<file path="src/rtl/pipe_pkg.sv">
// Shared types and EX/MEM field layout for the flow-controlled pipeline stage registers.
package pipe_pkg;

    typedef enum logic [1:0] {
        ST_EMPTY = 2'd0,
        ST_FULL  = 2'd1,
        ST_SKID  = 2'd2
    } state_e;

    localparam int EX_MEM_CTRL_W = 5;
    localparam int EX_MEM_DATA_W = 102;

    localparam int CTRL_REGDST   = 0;
    localparam int CTRL_REGWRITE = 1;
    localparam int CTRL_BRANCH   = 2;
    localparam int CTRL_MEMREAD  = 3;
    localparam int CTRL_MEMWRITE = 4;

    localparam int DATA_WREG_LSB    = 0;
    localparam int DATA_RDATA2_LSB  = 5;
    localparam int DATA_ALU_RES_LSB = 37;
    localparam int DATA_ZERO_BIT    = 69;
    localparam int DATA_PC_BR_LSB   = 70;

    function automatic logic [EX_MEM_CTRL_W-1:0] pack_ex_mem_ctrl(
        input logic reg_dst, input logic reg_write, input logic branch,
        input logic mem_read, input logic mem_write);
        logic [EX_MEM_CTRL_W-1:0] c;
        c                = '0;
        c[CTRL_REGDST]   = reg_dst;
        c[CTRL_REGWRITE] = reg_write;
        c[CTRL_BRANCH]   = branch;
        c[CTRL_MEMREAD]  = mem_read;
        c[CTRL_MEMWRITE] = mem_write;
        return c;
    endfunction

    function automatic logic [EX_MEM_DATA_W-1:0] pack_ex_mem_data(
        input logic [31:0] pc_br, input logic zero, input logic [31:0] alu_res,
        input logic [31:0] rdata2, input logic [4:0] wreg);
        logic [EX_MEM_DATA_W-1:0] d;
        d                             = '0;
        d[DATA_WREG_LSB    +: 5]      = wreg;
        d[DATA_RDATA2_LSB  +: 32]     = rdata2;
        d[DATA_ALU_RES_LSB +: 32]     = alu_res;
        d[DATA_ZERO_BIT]              = zero;
        d[DATA_PC_BR_LSB   +: 32]     = pc_br;
        return d;
    endfunction

endpackage

</file>
<file path="src/rtl/pipe_slot.sv">
// One valid+ctrl+data holding register; load captures in one cycle, kill (wins over load)
// invalidates and clears ctrl while data is held. No flow control of its own.
module pipe_slot #(
    parameter int CTRL_W = 5,
    parameter int DATA_W = 102
) (
    input  logic              clk,
    input  logic              rst_n,
    input  logic              load,
    input  logic              kill,
    input  logic [CTRL_W-1:0] d_ctrl,
    input  logic [DATA_W-1:0] d_data,
    output logic              q_vld,
    output logic [CTRL_W-1:0] q_ctrl,
    output logic [DATA_W-1:0] q_data
);

    logic              vld_q,  vld_d;
    logic [CTRL_W-1:0] ctrl_q, ctrl_d;
    logic [DATA_W-1:0] data_q, data_d;

    always_comb begin
        vld_d  = vld_q;
        ctrl_d = ctrl_q;
        data_d = data_q;
        if (kill) begin
            vld_d  = 1'b0;
            ctrl_d = '0;
        end else if (load) begin
            vld_d  = 1'b1;
            ctrl_d = d_ctrl;
            data_d = d_data;
        end
    end

    always_ff @(posedge clk or negedge rst_n) begin
        if (!rst_n) begin
            vld_q  <= 1'b0;
            ctrl_q <= '0;
            data_q <= '0;
        end else begin
            vld_q  <= vld_d;
            ctrl_q <= ctrl_d;
            data_q <= data_d;
        end
    end

    assign q_vld  = vld_q;
    assign q_ctrl = ctrl_q;
    assign q_data = data_q;

endmodule

</file>
<file path="src/rtl/pipe_stage_reg.sv">
// Valid/ready pipeline stage register, 1-cycle latency, optional skid slot; with SKID=1 in_ready
// is registered (drops once two entries are held), with SKID=0 it follows out_ready combinationally.
module pipe_stage_reg
    import pipe_pkg::*;
#(
    parameter int CTRL_W = EX_MEM_CTRL_W,
    parameter int DATA_W = EX_MEM_DATA_W,
    parameter bit SKID   = 1'b1
) (
    input  logic              clk,
    input  logic              rst_n,
    input  logic              flush,
    input  logic              in_valid,
    output logic              in_ready,
    input  logic [CTRL_W-1:0] in_ctrl,
    input  logic [DATA_W-1:0] in_data,
    output logic              out_valid,
    input  logic              out_ready,
    output logic [CTRL_W-1:0] out_ctrl,
    output logic [DATA_W-1:0] out_data,
    output logic [1:0]        occupancy
);

    state_e            state_q, state_d;
    logic              accept, consume;
    logic              main_load, main_kill, main_from_skid;
    logic              skid_load, skid_kill;
    logic              main_vld, skid_vld;
    logic [CTRL_W-1:0] main_ctrl, skid_ctrl, main_d_ctrl;
    logic [DATA_W-1:0] main_data, skid_data, main_d_data;

    assign out_valid = main_vld;
    assign in_ready  = SKID ? (state_q != ST_SKID) : (!main_vld || out_ready);
    assign accept    = in_valid && in_ready;
    assign consume   = main_vld && out_ready;

    always_comb begin
        state_d        = state_q;
        main_load      = 1'b0;
        main_kill      = 1'b0;
        main_from_skid = 1'b0;
        skid_load      = 1'b0;
        skid_kill      = 1'b0;
        if (flush) begin
            // Redirect: anything held or offered this cycle is dropped.
            state_d   = ST_EMPTY;
            main_kill = 1'b1;
            skid_kill = 1'b1;
        end else begin
            unique case (state_q)
                ST_EMPTY: begin
                    if (accept) begin
                        main_load = 1'b1;
                        state_d   = ST_FULL;
                    end
                end
                ST_FULL: begin
                    if (accept && consume) begin
                        main_load = 1'b1;
                    end else if (accept && SKID) begin
                        skid_load = 1'b1;
                        state_d   = ST_SKID;
                    end else if (consume) begin
                        main_kill = 1'b1;
                        state_d   = ST_EMPTY;
                    end
                end
                ST_SKID: begin
                    if (consume) begin
                        main_load      = 1'b1;
                        main_from_skid = 1'b1;
                        skid_kill      = 1'b1;
                        state_d        = ST_FULL;
                    end
                end
                default: state_d = ST_EMPTY;
            endcase
        end
    end

    always_ff @(posedge clk or negedge rst_n) begin
        if (!rst_n) state_q <= ST_EMPTY;
        else        state_q <= state_d;
    end

    assign main_d_ctrl = main_from_skid ? skid_ctrl : in_ctrl;
    assign main_d_data = main_from_skid ? skid_data : in_data;

    pipe_slot #(.CTRL_W(CTRL_W), .DATA_W(DATA_W)) u_main (
        .clk    (clk),
        .rst_n  (rst_n),
        .load   (main_load),
        .kill   (main_kill),
        .d_ctrl (main_d_ctrl),
        .d_data (main_d_data),
        .q_vld  (main_vld),
        .q_ctrl (main_ctrl),
        .q_data (main_data)
    );

    if (SKID) begin : g_skid
        pipe_slot #(.CTRL_W(CTRL_W), .DATA_W(DATA_W)) u_skid (
            .clk    (clk),
            .rst_n  (rst_n),
            .load   (skid_load),
            .kill   (skid_kill),
            .d_ctrl (in_ctrl),
            .d_data (in_data),
            .q_vld  (skid_vld),
            .q_ctrl (skid_ctrl),
            .q_data (skid_data)
        );
    end else begin : g_no_skid
        logic unused_skid_ctl;
        assign unused_skid_ctl = skid_load | skid_kill;
        assign skid_vld  = 1'b0;
        assign skid_ctrl = '0;
        assign skid_data = '0;
    end

    // Empty stage must look like a bubble: no stray RegWrite/MemWrite downstream.
    assign out_ctrl  = main_vld ? main_ctrl : '0;
    assign out_data  = main_data;
    assign occupancy = {1'b0, main_vld} + {1'b0, skid_vld};

endmodule

</file>
<file path="config.mk">
export PLATFORM = asap7
export DESIGN_NAME = pipe_stage_reg
export DESIGN_NICKNAME = d
export VERILOG_FILES = /design/src/rtl/pipe_pkg.sv /design/src/rtl/pipe_slot.sv /design/src/rtl/pipe_stage_reg.sv
export SDC_FILE = /design/constraint.sdc
export NUM_CORES = 1
export LEC_CHECK = 0
export BUFFER_PORTS_ARGS = -buffer_cell BUFx2_ASAP7_75t_R
export CAP_MARGIN = 25
export CORE_AREA = 0.5 0.5 18.5 18.7
export CORNER = WC
export CTS_BUF_LIST = BUFx8_ASAP7_75t_R
export CTS_CLUSTER_DIAMETER = 25
export CTS_CLUSTER_SIZE = 12
export DETAILED_ROUTE_END_ITERATION = 12
export DIE_AREA = 0 0 19 19.2
export PLACE_DENSITY = 0.73
export SYNTH_ARGS = -nofsm -noshare
export SYNTH_HDL_FRONTEND = slang
export SYNTH_SLANG_ARGS = --single-unit
export TNS_END_PERCENT = 100
</file>
<file path="constraint.sdc">
# times in ps, capacitances in fF
create_clock -name clk -period 530 [get_ports clk]
set_input_delay 26.5 -clock clk [delete_from_list [all_inputs] [get_ports clk]]
set_output_delay 26.5 -clock clk [all_outputs]
set_load 5 [all_outputs]
</file>
# Word-level counts from Yosys, hierarchy flattened
# Cells that the tools add are included.
totals:
  register_bits: 218
  input_bits: 112
  output_inout_bits: 111
  elab_cells: 59
op_classes:
  addsub: 1
  n_eq_ne: 7
  muxes: 33
  n_bitwise: 2
  reduce_logical: 9
op_table:
  columns: ["cell", "n"]
  rows:
  - ["$mux W102", 1]
  - ["$mux W5", 6]
  - ["$mux W1", 18]
  - ["$mux W2", 6]
  - ["$ne A3 B3 Y1 const B", 3]
  - ["$pmux W2 S3", 1]
  - ["$ne A4 B4 Y1 const B", 1]
  - ["$reduce_and A2 Y1", 2]
  - ["$reduce_and A4 Y1", 1]
  - ["$reduce_bool A2 Y1", 2]
  - ["$logic_and A1 B1 Y1", 3]
  - ["$pmux W1 S3", 1]
  - ["$add A1 B1 Y2", 1]
  - ["$eq A2 B1 Y1 const B", 1]
  - ["$eq A2 B2 Y1 const B", 1]
  - ["$logic_not A2 Y1", 1]
  - ["$ne A2 B2 Y1 const B", 1]
  - ["$not A1 Y1", 2]

# Logic depth before layout (Yosys ltp)
# Gate-level depths: netlist (run 1).
depth:
  word_depth: 8
  depth_mapped: 8
  ltp_nobuf: 5

# By module
# Synthesis (run 1) repeated with hierarchy kept, for this count alone.
unflattened:
  cells_unflattened: 1258
  hier_area_um2: 177.949
modules_own_cells:
  columns: ["module", "n_inst", "cells_each", "area_each_um2", "seq_area_each_um2"]
  rows:
  - ["pipe_slot", 2, 474, 71.602, 40.941]
  - ["pipe_stage_reg", 1, 310, 34.744, 0.758]

# Worst setup path after synthesis (run 1)
# No wires, ideal clock.
synth_path:
  kind: "reg-to-reg"
  from: "register state_q[1]"
  to: "register u_main.data_q[31], in the netlist u_main.q_data[31]"
  setup_time_ps: 37.1
  t_arrival_ps: 393.6
  required_time_ps: 492.9
  slack_ps: 99.2
  stages_incl_launch_ff: 8
  path_buffers: 2
  synth_period_minus_slack_ps: 430.8
  cell_sequence: "DFFASRHQNx1 INVx1 AND4x1 AO21x2 NAND2x2 BUFx6f BUFx6f AOI21x1"
synth_between:
  elab_chain_len: 8
  word_cells_on_any_way: 19
  classes_between: "3 x eq/ne; 11 x mux; 1 x bitwise; 4 x reduce/logical"
synth_lines:
  columns: ["element", "line_no", "source"]
  rows:
  - ["from (decl)", "pipe_stage_reg.sv:24", "state_e state_q, state_d;"]
  - ["from (signal assigned)", "pipe_stage_reg.sv:83", "else state_q <= state_d;"]
  - ["$ne A2 B2 Y1", "pipe_stage_reg.sv:33", "assign in_ready = SKID ? (state_q != ST_SKID) : (!main_vld || out_ready);"]
  - ["$logic_and A1 B1 Y1", "pipe_stage_reg.sv:34", "assign accept = in_valid && in_ready;"]
  - ["$mux W1 or $logic_and A1 B1 Y1 (tied branches)", "pipe_stage_reg.sv:60, pipe_stage_reg.sv:58", null]
  - ["$mux W1", "pipe_stage_reg.sv:58", "if (accept && consume) begin"]
  - ["$mux W1", "pipe_stage_reg.sv:50", "unique case (state_q)"]
  - ["$mux W1", "pipe_stage_reg.sv:44", "if (flush) begin"]
  - ["$not A1 Y1 (no source line)", null, null]
  - ["$reduce_and A2 Y1 (no source line)", null, null]
  - ["to (signal assigned)", "pipe_slot.sv:44", "data_q <= data_d;"]
  - ["to (decl)", "pipe_slot.sv:20", "logic [DATA_W-1:0] data_q, data_d;"]
# Parallel ways exist; a longest one is shown, timed or not.
# A chain may end at the register's enable or synchronous reset.

# Final worst setup path (run 1)
layout_path:
  from: "register u_main.vld_q, in the netlist u_main.q_vld"
  to: "register g_skid.u_skid.data_q[95], in the netlist g_skid.u_skid.q_data[95]"
layout_between:
  elab_chain_len: 6
  word_cells_on_any_way: 10
  classes_between: "6 x mux; 1 x bitwise; 3 x reduce/logical"
layout_lines:
  columns: ["element", "line_no", "source"]
  rows:
  - ["from (decl)", "pipe_slot.sv:18", "logic vld_q, vld_d;"]
  - ["from (signal assigned)", "pipe_slot.sv:42", "vld_q <= vld_d;"]
  - ["$logic_and A1 B1 Y1 (*)", "pipe_stage_reg.sv:35", "assign consume = main_vld && out_ready;"]
  - ["$logic_and A1 B1 Y1 or $mux W1 (tied branches)", "pipe_stage_reg.sv:58, pipe_stage_reg.sv:69", null]
  - ["$mux W1, on equally long branches", "pipe_stage_reg.sv:58, pipe_stage_reg.sv:50", null]
  - ["$mux W1, on equally long branches", "pipe_stage_reg.sv:50, pipe_stage_reg.sv:44", null]
  - ["$mux W1 or $not A1 Y1 (tied branches)", null, null]
  - ["$reduce_and A2 Y1 (no source line) (*)", null, null]
  - ["to (signal assigned)", "pipe_slot.sv:44", null]
  - ["to (decl)", "pipe_slot.sv:20", null]
# Mark *: on every way between the ends. The rest lies on a longest branch, timed or not.

==> summary.txt, run 1 <==
Clocking
  – Postcts setup bufs: 0
  – Clock edge transition at the registers on the reported setup and hold paths: 24 ps
  – # H-tree levels: 1
  – CTS root buf: BUFx8
  – Worst skew pair latency: ~110 ps
  – TritonCTS clock tree: built
  – Clock sink total: about 220
  – CTS max path bufs: 3
  – CTS buffer count: 22

Power
  – Static Leak: 1958 nW
  – PwrDens: 5976 mW/mm^2
  – Peak VDD IR: ~0.0016 V

Logic synthesis
  – Syn. warnings: 1
  – Most frequent cell after synthesis: DFFASRHQNx1
  – Synth top area share: 0.5161
  – Mapped Area: approximately 160 um^2
  – Seq/Total Area, Yosys: 0.5161
  – Count of cell types in the netlist: 29
  – Avg Cell Area, Syn: roughly 0.15 um^2
  – Synth area leaders: DFFASRHQNx1, AOI21x1, AND4x1
  – Ys async rst share: 1.000
  – Cells after synthesis: 1081
  – Post-synth top area cell: DFFASRHQNx1
  – FF+latch count, synth: between 200 and 250
  – Main synth FF type: DFFASRHQNx1
  – Synth top cells by count: DFFASRHQNx1, INVx1, NAND2x1, NOR2x1, AO21x1

Place
  – I/O Buffers: 222
  – GPL Wtd Cong: approximately 0.55
  – Final HPWL DP: 2.089 mm

Critical path
  – CP max FO: 28
  – Worst EP arrival: just under 600 ps
  – Cell Chain, Critical Path: INVx5 -> AO21x1 -> NOR3x1 -> BUFx6f -> BUFx5 -> NOR2x1 -> AO21x1 -> BUFx2
  – Reg2Reg Setup Slack: approximately 17 ps
  – CP endpoint kind: flip-flop
  – Worst EP required: 612 ps
  – Setup CP Type: reg2reg
  – Critical Path Source Type: flip-flop
  – RR Endpoint: g_skid.u_skid.q_data[95]
  – R2R Path Start: u_main.q_vld
  – Slowest cell on crit path: DFFASRHQNx1
  – Crit path largest cell delay: roughly 130 ps
  – Cell mode on critical path: AO21x1
  – Cell count of the worst reg-to-reg path: 8

Timing
  – RSZ-0062 raised after global routing: false
  – Final Skew: between 7 and 8 ps
  – Setup TNS: 0 ps
  – Fin crit share: 0.9674
  – Max frequency: 1950 MHz
  – Tmin final: approximately 510 ps
  – Least-Margin Pin Slew: between 200 and 250 ps
  – Max-slew violations: 0
  – Final setup fails: 0
  – Endpoints failing hold: 0
  – Hold Slack: about 4.1 ps
  – Relative slew slack: 0.3279

Final layout
  – Ant diodes: 0
  – Multi-input logic area: roughly 64 um^2
  – Fraction of layout instances using a drive strength above 1: 0.3944
  – Layout Nets: between 1500 and 2000
  – Storage cell area: ~83 um^2
  – Filler cells: between 1500 and 2000
  – Fin util: 0.6543
  – Area Overhead vs Synth: 32.51%

Floorplan
  – FP Rows: between 60 and 70
  – DIE WIDTH: around 19 um
  – Die H: roughly 19 um
  – I/O pin count: approximately 220
  – Die area: approximately 360 um^2
  – Core box area: 324.3 um^2
  – Initial Utilization: 0.4937

Detailed routing
  – Pre-Repair DR Iteration Count: 4
  – DR iter-0 viols: 328
  – Final wirelength: 3.472 mm
  – Detailed-route via count: 12650
  – Vias/cell: around 6.5
  – Average wire per cell in the routed design: approximately 1.8 um
  – DRC: 0
  – Antenna-violating nets left: 0

Global route
  – Vias in the first global route: 12000
  – Global route total overflow: 0
  – Pin count of the biggest net entering global routing: 83
  – First-pass GRT wire length: 5.657 mm
  – Total track usage: 0.1157

Job
  – Maximum capacitance violations: 0

Worst hold path
  – HP Start: in_data[16]
  – Worst Hold Path Cells: 4
  – Hold-critical path endpoint: g_skid.u_skid.q_data[16]
  – Worst Hold Class: in2reg

Outcome
  – Status: completed
-- area by class of cell --
| type | instances | share of cell area |
|---|---|---|
| tie | 218 | 0.04494 |
| tap | 134 | 0.01841 |
| sequential | 218 | 0.3894 |
| inverter | 112 | 0.02364 |
| clock buffer | 23 | 0.01896 |
| timing repair buffer | 574 | 0.2030 |
| multi-input combinational | 667 | 0.3009 |
| clock inverter | 1 | 0.0006871 |
-- layer usage --
metal	vias up	routed length (um)	share of wire	GRT usage
M7	-	0	0	0
M6	0	0	0	0
M5	0	132	0.038	0.02617
M4	160	386	0.11	0.02404
M3	897	1757	0.51	0.2450
M2	6846	1195	0.34	0.2715
M1	4750	-	-	-
-- logic make-up (layout without fill, tap and decap cells) --
kind of cell / count (synthesis) / after routing / synth area share
and+or+nand+nor: 435 / 435 / 0.2480
AOI/OAI and AO/OA: 231 / 231 / 0.1497
DFF: 218 / 218 / 0.5161
buffers and inverters: 195 / 710 / 0.08495
other: 1 / 218 / 0.0002731
xor gates and xnor gates: 1 / 1 / 0.001002
-- metrics by stage --
step	setup WS, ps	instances	power (W)	area (um^2)
global route	6.031	1947	0.001309	212.2
finish	17.25	1947	0.001268	212.2
CTS	29.64	1940	0.001265	211.7
global placement	47.80	1599	0.0009420	184.3
detailed placement	42.02	1599	0.0009473	184.3
floorplan	99.20	1298	0.0008555	169.6
-- sequential cells by signal, indices dropped and copies added (netlist names) --
signal and cells:
u_main.q_ctrl 5, u_main.q_data 102, g_skid.u_skid.q_vld 1, g_skid.u_skid.q_ctrl 5, state_q 2, u_main.q_vld 1
g_skid.u_skid.q_data 102
-- placed cells by master, fill, tap and decap left out --
| cell type | netlist | routed |
|---|---|---|
| NOR2x1 | 110 | 110 |
| AO21x2 | 1 | 1 |
| OA21x2 | 6 | 6 |
| INVx1 | 110 | 109 |
| AO21x1 | 106 | 106 |
| AND2x2 | 1 | 1 |
| BUFx6f | 22 | 9 |
| OA211x2 | 2 | 2 |
| BUFx5 | 0 | 7 |
| DFFASRHQNx1 | 218 | 218 |
| NAND2x1 | 110 | 110 |
| BUFx3 | 11 | 5 |
| INVx2 | 1 | 1 |
| OAI22x1 | 5 | 5 |
| INVx5 | 1 | 1 |
| BUFx2 | 38 | 551 |
| OAI21x1 | 2 | 2 |
| OR2x2 | 102 | 102 |
| AOI21x1 | 104 | 104 |
| INVx8 | 0 | 1 |
| XOR2x2 | 1 | 1 |
| BUFx8 | 0 | 25 |
| AO22x1 | 5 | 5 |
| INVx4 | 0 | 1 |
| NAND2x2 | 1 | 1 |
| NOR3x1 | 1 | 1 |
| AND3x1 | 2 | 2 |
| OR5x1 | 1 | 1 |
| AND4x1 | 103 | 103 |
| OR3x1 | 4 | 4 |
| TIEHIx1 | 1 | 218 |
-- timing repair --
item                                    CTS  global route
hold buffers                            317             7
endpoints found under the setup margin    0             0
endpoints found under the hold margin   298             7
-- worst max path at each step --
stage	endpoint	cells past startpoint	start
finish	g_skid.u_skid.q_data[95]	8	u_main.q_vld
global route	g_skid.u_skid.q_data[95]	8	u_main.q_vld
CTS	g_skid.u_skid.q_data[94]	8	u_main.q_vld
detailed placement	u_main.q_data[39]	6	u_main.q_vld
global placement	u_main.q_data[9]	6	u_main.q_vld
floorplan	u_main.q_data[31]	7	state_q[1]
-- power by group --
part / switching [W] / internal (W) / leakage [nW]
combinational: 0.000225 / 0.000221 / 1330
clock: 0.000122 / 0.000117 / 78.7
sequential: 0.0000789 / 0.000502 / 546
total: 0.000426 / 0.000840 / 1960
-- critical path: cells and delay by family (launching register included) --
kind                   cells  cell delay, ps
buffers and inverters      4             177
and+or+nand+nor            2              71
AOI/OAI and AO/OA          2              85
DFF                        1             135
No activity file was read; power rests on OpenSTA's default activity.
==> inputs of run 2 (changes only) <==
- CTS_BUF_LIST: BUFx8_ASAP7_75t_R -> not set
==> run 2 against run 1 <==
Clock skew grew 0.93 ps. Register-to-register slack is essentially flat. Fmax shrank 0.23%. Sequential power is essentially flat. Sequential share of layout area shrank 1.5 points. Routed wire length grew 3.0%. First-iteration DRC count is the same. Combinational power grew 4%. Critical path depth is the same. Global-route usage shrank 0.19 points. Worst hold slack gained 0.75 ps. Critical path type unchanged.
==> summary.txt, run 2 (synthesis results as in run 1) <==
Clocking
  – Clock edge transition at the registers on the reported setup and hold paths: 25 ps (was 24 ps)
  – Worst skew pair latency: 137 ps (was 115 ps)
  – # H-tree levels: 1 (unchanged)
  – CTS root buf: BUFx4 (was BUFx8)
  – CTS max path bufs: 3 (unchanged)
  – Clock sink total: 218 (unchanged)
  – CTS buffer count: 22 (unchanged)
  – TritonCTS clock tree: built (unchanged)

Final layout
  – Commonest non-fill, non-tap cell in the layout: BUFx2 (unchanged)
  – Design Area, Final: 220.7 um^2 (was 212.2 um^2)
  – Layout Nets: 2044 (was 1925)
  – Ant diodes: 0 (unchanged)
  – Area Overhead vs Synth: 37.80% (was 32.51%)
  – Non-Filler Instances: 2066 (was 1947)
  – Fraction of layout instances using a drive strength above 1: 0.4317 (was 0.3944)
  – Commonest non-fill, non-tap cells in the layout: BUFx2, DFFASRHQNx1, TIEHIx1 (unchanged)

Worst hold path
  – Worst Hold Class: in2reg (unchanged)
  – Hold-critical path endpoint: g_skid.u_skid.q_ctrl[4] (was g_skid.u_skid.q_data[16])
  – Worst Hold Path Cells: 5 (was 4)
  – HP Start: in_ctrl[4] (was in_data[16])

Critical path
  – Cell count of the worst reg-to-reg path: 8 (unchanged)
  – Cell Chain, Critical Path: INVx5 -> AO21x1 -> NOR3x1 -> BUFx6f -> BUFx5 -> NOR2x1 -> AO21x1 -> BUFx2 (unchanged)
  – Setup CP Type: reg2reg (unchanged)
  – Critical Path Source Type: flip-flop (unchanged)
  – Worst EP arrival: 618 ps (was 595 ps)
  – Slowest cell on crit path: DFFASRHQNx1 (unchanged)
  – Crit path largest cell delay: 135 ps (about the same)
  – CP endpoint kind: flip-flop (unchanged)
  – Cell mode on critical path: AO21x1 (unchanged)
  – Worst EP required: 634 ps (was 612 ps)
  – Reg2Reg Setup Slack: 16 ps (was 17 ps)
  – CP max FO: 28 (unchanged)
  – R2R Path Start: u_main.q_vld (unchanged)
  – RR Endpoint: g_skid.u_skid.q_data[94] (was g_skid.u_skid.q_data[95])

Floorplan
  – FP Rows: 67 (unchanged)
  – DIE WIDTH: 19 um (unchanged)
  – Initial Utilization: 0.4937 (unchanged)
  – Core box area: 324.3 um^2 (unchanged)
  – I/O pin count: 223 (unchanged)
  – Die area: 364.8 um^2 (unchanged)
  – Die H: 19.20 um (unchanged)

Detailed routing
  – DRC: 0 (unchanged)
  – Detailed-route via count: 13160 (was 12650)
  – M3 routed WL: 1.862 mm (was 1.757 mm)
  – Wire length on M2: 1.166 mm (was 1.195 mm)
  – M4 wire len: 416 um (was 386 um)
  – Final wirelength: 3.575 mm (was 3.472 mm)
  – DR iter-0 viols: 328 (unchanged)
  – Average wire per cell in the routed design: 1.730 um (was 1.783 um)
  – Pre-Repair DR Iteration Count: 4 (unchanged)
  – Antenna-violating nets left: 0 (unchanged)
  – Vias/cell: 6.370 (was 6.499)

Place
  – I/O Buffers: 222 (unchanged)
  – Final HPWL DP: 2.089 mm (unchanged)
  – DP Area: 184.3 um^2 (unchanged)
  – GPL Wtd Cong: 0.5540 (unchanged)
  – DP Cell Count: 1599 (unchanged)

Timing
  – Endpoints failing hold: 0 (unchanged)
  – Max frequency: 1946 MHz (was 1950 MHz)
  – Hold Slack: 4.823 ps (was 4.075 ps)
  – Least-Margin Pin Slew: 215.7 ps (was 215.1 ps)
  – Fin crit share: 0.9697 (was 0.9674)
  – Tmin final: 513.9 ps (was 512.7 ps)
  – Final setup fails: 0 (unchanged)
  – Final Skew: 8.796 ps (was 7.863 ps)
  – Relative slew slack: 0.3260 (was 0.3279)
  – Max-slew violations: 0 (unchanged)

Global route
  – Vias in the first global route: 12080 (was 12000)
  – First-pass GRT wire length: 5.591 mm (was 5.657 mm)
  – Global route total overflow: 0 (unchanged)
  – Pin count of the biggest net entering global routing: 83 (unchanged)
  – Total track usage: 0.1138 (was 0.1157)

Power
  – Static Leak: 2068 nW (was 1958 nW)
  – Peak VDD IR: 0.001907 V (was 0.001633 V)
  – PwrDens: 5801 mW/mm^2 (was 5976 mW/mm^2)

Job
  – Maximum capacitance violations: 0 (unchanged)

Outcome
  – Status: completed (unchanged)
-- run 2: cell types whose count changed in the layout (fill, tap and decap cells not counted), sizes merged --
cell | before | now
BUF | 597 | 716
-- run 2: cell type report --
cell class                 count  area [um^2]
clock buffer                  23        3.805
clock inverter                 1       0.1458
fill                        1598        103.7
inverter                     112        5.016
multi-input combinational    667        63.85
sequential                   218        82.64
tap                          134        3.907
tie                          218        9.535
timing repair buffer         693        51.76
-- run 2: power by group --
part | leakage (nW) | switching [W] | total (W) | internal, W
logic | 1450 | 0.000230 | 0.000466 | 0.000235
registers | 546 | 0.0000792 | 0.000582 | 0.000502
clock network | 73.8 | 0.000122 | 0.000231 | 0.000109
-- run 2: stage by stage --
stage          utilization  power [W]  setup TNS [ps]  setup slack, ps
6_report            0.6804   0.001280               0            16.07
2_1_floorplan            -  0.0008555               0            99.20
5_1_grt             0.6804   0.001321          -1.114           -1.114
3_5_place_dp        0.5683  0.0009473               0            42.02
4_1_cts             0.6538   0.001264               0            25.94
3_3_place_gp        0.5683  0.0009420               0            47.80
-- run 2: critical path, delay by kind of cell, from the launching register on --
kind	cells	cell delay, ps
buffers and inverters	4	178
flip-flops	1	135
AO/OA/AOI/OAI	2	86
AND/OR/NAND/NOR	2	70
-- run 2: layer usage --
layer  vias to the layer above  track usage  part of all wire
M1                        4988            -                 -
M2                        7026       0.2619              0.33
M3                         975       0.2439              0.52
M4                         172      0.02585              0.12
M5                           0      0.02516             0.036
M6                           0            0                 0
M7                           -            0                 0
-- run 2: timing repair --
item	in CTS	in global routing
endpoints found under the hold margin	300	116
setup buffers	0	0
hold buffers	325	118
-- run 2: worst max path at each step --
stage / start / end / slack (ps) / depth (start not counted)
CTS: u_main.q_vld / g_skid.u_skid.q_data[94] / 26 / 8
finish: u_main.q_vld / g_skid.u_skid.q_data[94] / 16 / 8
floorplan: state_q[1] / u_main.q_data[31] / 99 / 7
global placement: u_main.q_vld / u_main.q_data[9] / 48 / 6
detailed placement: u_main.q_vld / u_main.q_data[39] / 42 / 6
global route: u_main.q_vld / g_skid.u_skid.q_data[94] / -1 / 8
==> inputs of run 3 (changes only) <==
- MAX_ROUTING_LAYER: not set -> M5
==> run 3 against run 2 <==
The flow now finishes with violations (max-slew violations, negative setup slack). Clock skew up 0.75 ps. Register-to-register slack worse by 63 ps. Fmax shrank 11%. Sequential share of layout area barely moved. Critical path type unchanged.
==> summary.txt, run 3 (synthesis results as in run 1) <==
Floorplan
  – DIE WIDTH: 19 um (unchanged)
  – FP Rows: 67 (unchanged)
  – Die area: 364.8 um^2 (unchanged)
  – Initial Utilization: 0.4937 (unchanged)
  – Core box area: 324.3 um^2 (unchanged)
  – I/O pin count: 223 (unchanged)
  – Die H: 19.20 um (unchanged)

Place
  – Final HPWL DP: 2.067 mm (was 2.089 mm)
  – DP Cell Count: 1596 (was 1599)
  – Dpl ws: 39.63 ps (was 42.02 ps)
  – GPL Wtd Cong: 0.5741 (was 0.5540)
  – I/O Buffers: 222 (unchanged)

Global route
  – Global route total overflow: 0 (unchanged)
  – Vias in the first global route: 12030 (was 12080)
  – Pin count of the biggest net entering global routing: 95 (was 83)
  – Total track usage: 0.1476 (was 0.1138)
  – First-pass GRT wire length: 5.585 mm (was 5.591 mm)

Final layout
  – Commonest non-fill, non-tap cells in the layout: BUFx2, DFFASRHQNx1, TIEHIx1 (unchanged)
  – Layout Nets: 2043 (was 2044)
  – Fraction of layout instances using a drive strength above 1: 0.4314 (was 0.4317)
  – Area Overhead vs Synth: 37.64% (was 37.80%)
  – Filler cells: 1535 (was 1598)
  – Fin util: 0.6796 (was 0.6804)
  – Non-Filler Instances: 2065 (was 2066)
  – Ant diodes: 0 (unchanged)
  – Commonest non-fill, non-tap cell in the layout: BUFx2 (unchanged)

Critical path
  – Worst EP arrival: 673 ps (was 618 ps)
  – Crit path largest cell delay: 126 ps (was 135 ps)
  – Cell Chain, Critical Path: INVx2 -> OR5x1 -> BUFx6f -> OR2x2 -> AND4x1 -> AOI21x1 (was INVx5 -> AO21x1 -> NOR3x1 -> BUFx6f -> BUFx5 -> NOR2x1 -> AO21x1 -> BUFx2)
  – Worst EP required: 627 ps (was 634 ps)
  – CP endpoint kind: flip-flop (unchanged)
  – Setup CP Type: reg2reg (unchanged)
  – Critical Path Source Type: flip-flop (unchanged)
  – Slowest cell on crit path: DFFASRHQNx1 (unchanged)
  – CP max FO: 94 (was 28)

Worst hold path
  – Worst Hold Class: in2reg (unchanged)

Timing
  – Final setup fails: 27 (was 0)
  – Endpoints failing hold: 0 (unchanged)
  – Relative slew slack: -0.2105 (was 0.3260)
  – Tmin final: 576.6 ps (was 513.9 ps)
  – Setup WS post-layout: -46.62 ps (was 16.07 ps)
  – Max frequency: 1734 MHz (was 1946 MHz)
  – Fin crit share: 1.088 (was 0.9697)
  – Final Skew: 9.545 ps (was 8.796 ps)
  – Least-Margin Pin Slew: 387.4 ps (was 215.7 ps)
  – Max-slew violations: 56 (was 0)

Detailed routing
  – Antenna-violating nets left: 0 (unchanged)
  – M4 wire len: 357 um (was 416 um)
  – M3 routed WL: 1.889 mm (was 1.862 mm)
  – DRC: 0 (unchanged)
  – DR iter-0 viols: 318 (was 328)
  – Final wirelength: 3.599 mm (was 3.575 mm)
  – Wire length on M2: 1.246 mm (was 1.166 mm)
  – Average wire per cell in the routed design: 1.743 um (was 1.730 um)
  – DR top layer: M5 (unchanged)
  – Pre-Repair DR Iteration Count: 4 (unchanged)
  – Vias/cell: 6.337 (was 6.370)
  – Detailed-route via count: 13090 (was 13160)

Clocking
  – # H-tree levels: 1 (unchanged)
  – Clock edge transition at the registers on the reported setup and hold paths: 26 ps (was 25 ps)
  – Postcts setup bufs: 0 (unchanged)
  – Clock sink total: 218 (unchanged)
  – CTS Hold Bufs: 325 (unchanged)
  – CTS buffer count: 22 (unchanged)
  – Worst skew pair latency: 137 ps (about the same)
  – CTS max path bufs: 3 (unchanged)
  – TritonCTS clock tree: built (unchanged)
  – CTS root buf: BUFx4 (unchanged)

Power
  – Peak VDD IR: 0.001849 V (was 0.001907 V)
  – Static Leak: 2058 nW (was 2068 nW)
  – PwrDens: 5813 mW/mm^2 (was 5801 mW/mm^2)

Outcome
  – Failing checks: max-slew violations, negative setup slack
  – Status: finished, violations left (was completed)

Job
  – Maximum capacitance violations: 0 (unchanged)
-- run 3: critical path: cells and delay by family, from the launching register on --
family,cells,cell delay (ps)
compound gates,1,20
buf+inv,2,81
flops,1,126
simple gates,3,199
-- run 3: layout make-up --
cell class	count	area (um^2)	share of cell area
well taps	134	3.907	0.01773
clock buffers	23	3.805	0.01727
clock inverters	1	0.1458	0.0006615
flip-flops and latches	218	82.64	0.3749
multi-input cells	667	63.85	0.2897
repair buffers	692	51.51	0.2337
inverters	112	5.016	0.02276
tie cells	218	9.535	0.04326
-- run 3: stage by stage --
step	hold WS, ps	cell area [um^2]	setup TNS, ps	power [W]
5_1_grt	8.556	220.4	-625.8	0.001323
3_3_place_gp	52.78	183.9	0	0.0009418
2_1_floorplan	-1.748	169.6	0	0.0008555
4_1_cts	-77.00	211.7	0	0.001265
3_5_place_dp	52.05	183.9	0	0.0009476
6_report	13.76	220.4	-818.2	0.001281
-- run 3: where the power goes --
| group | leakage, nW | total [W] | internal (W) | switching (W) |
|---|---|---|---|---|
| clock network | 73.8 | 0.000231 | 0.000109 | 0.000122 |
| logic | 1440 | 0.000467 | 0.000235 | 0.000231 |
| registers | 546 | 0.000583 | 0.000502 | 0.0000797 |
| total | 2060 | 0.00128 | 0.000846 | 0.000433 |
-- run 3: per-layer routing --
metal / vias to the layer above / GRT usage
M2: 7120 / 0.2617
M7: - / -
M3: 826 / 0.2432
M4: 154 / 0.02553
M1: 4986 / -
M6: 0 / -
M5: 0 / 0.02280
-- run 3: worst paths after layout --
kind | from | to | slack (ps) | cells after the start
worst min register to register | u_main.q_data[83] | u_main.q_data[83] | 84 | 1
worst max-delay path | state_q[0] | u_main.q_data[101] | -47 | 6
worst max register to register | state_q[0] | u_main.q_data[101] | -47 | 6
worst min-delay path | out_ready | state_q[0] | 14 | 6
max in group asynchronous | rst_n | g_skid.u_skid.q_data[20] | 408 | 6
min in group asynchronous | rst_n | u_main.q_data[85] | 25 | 6
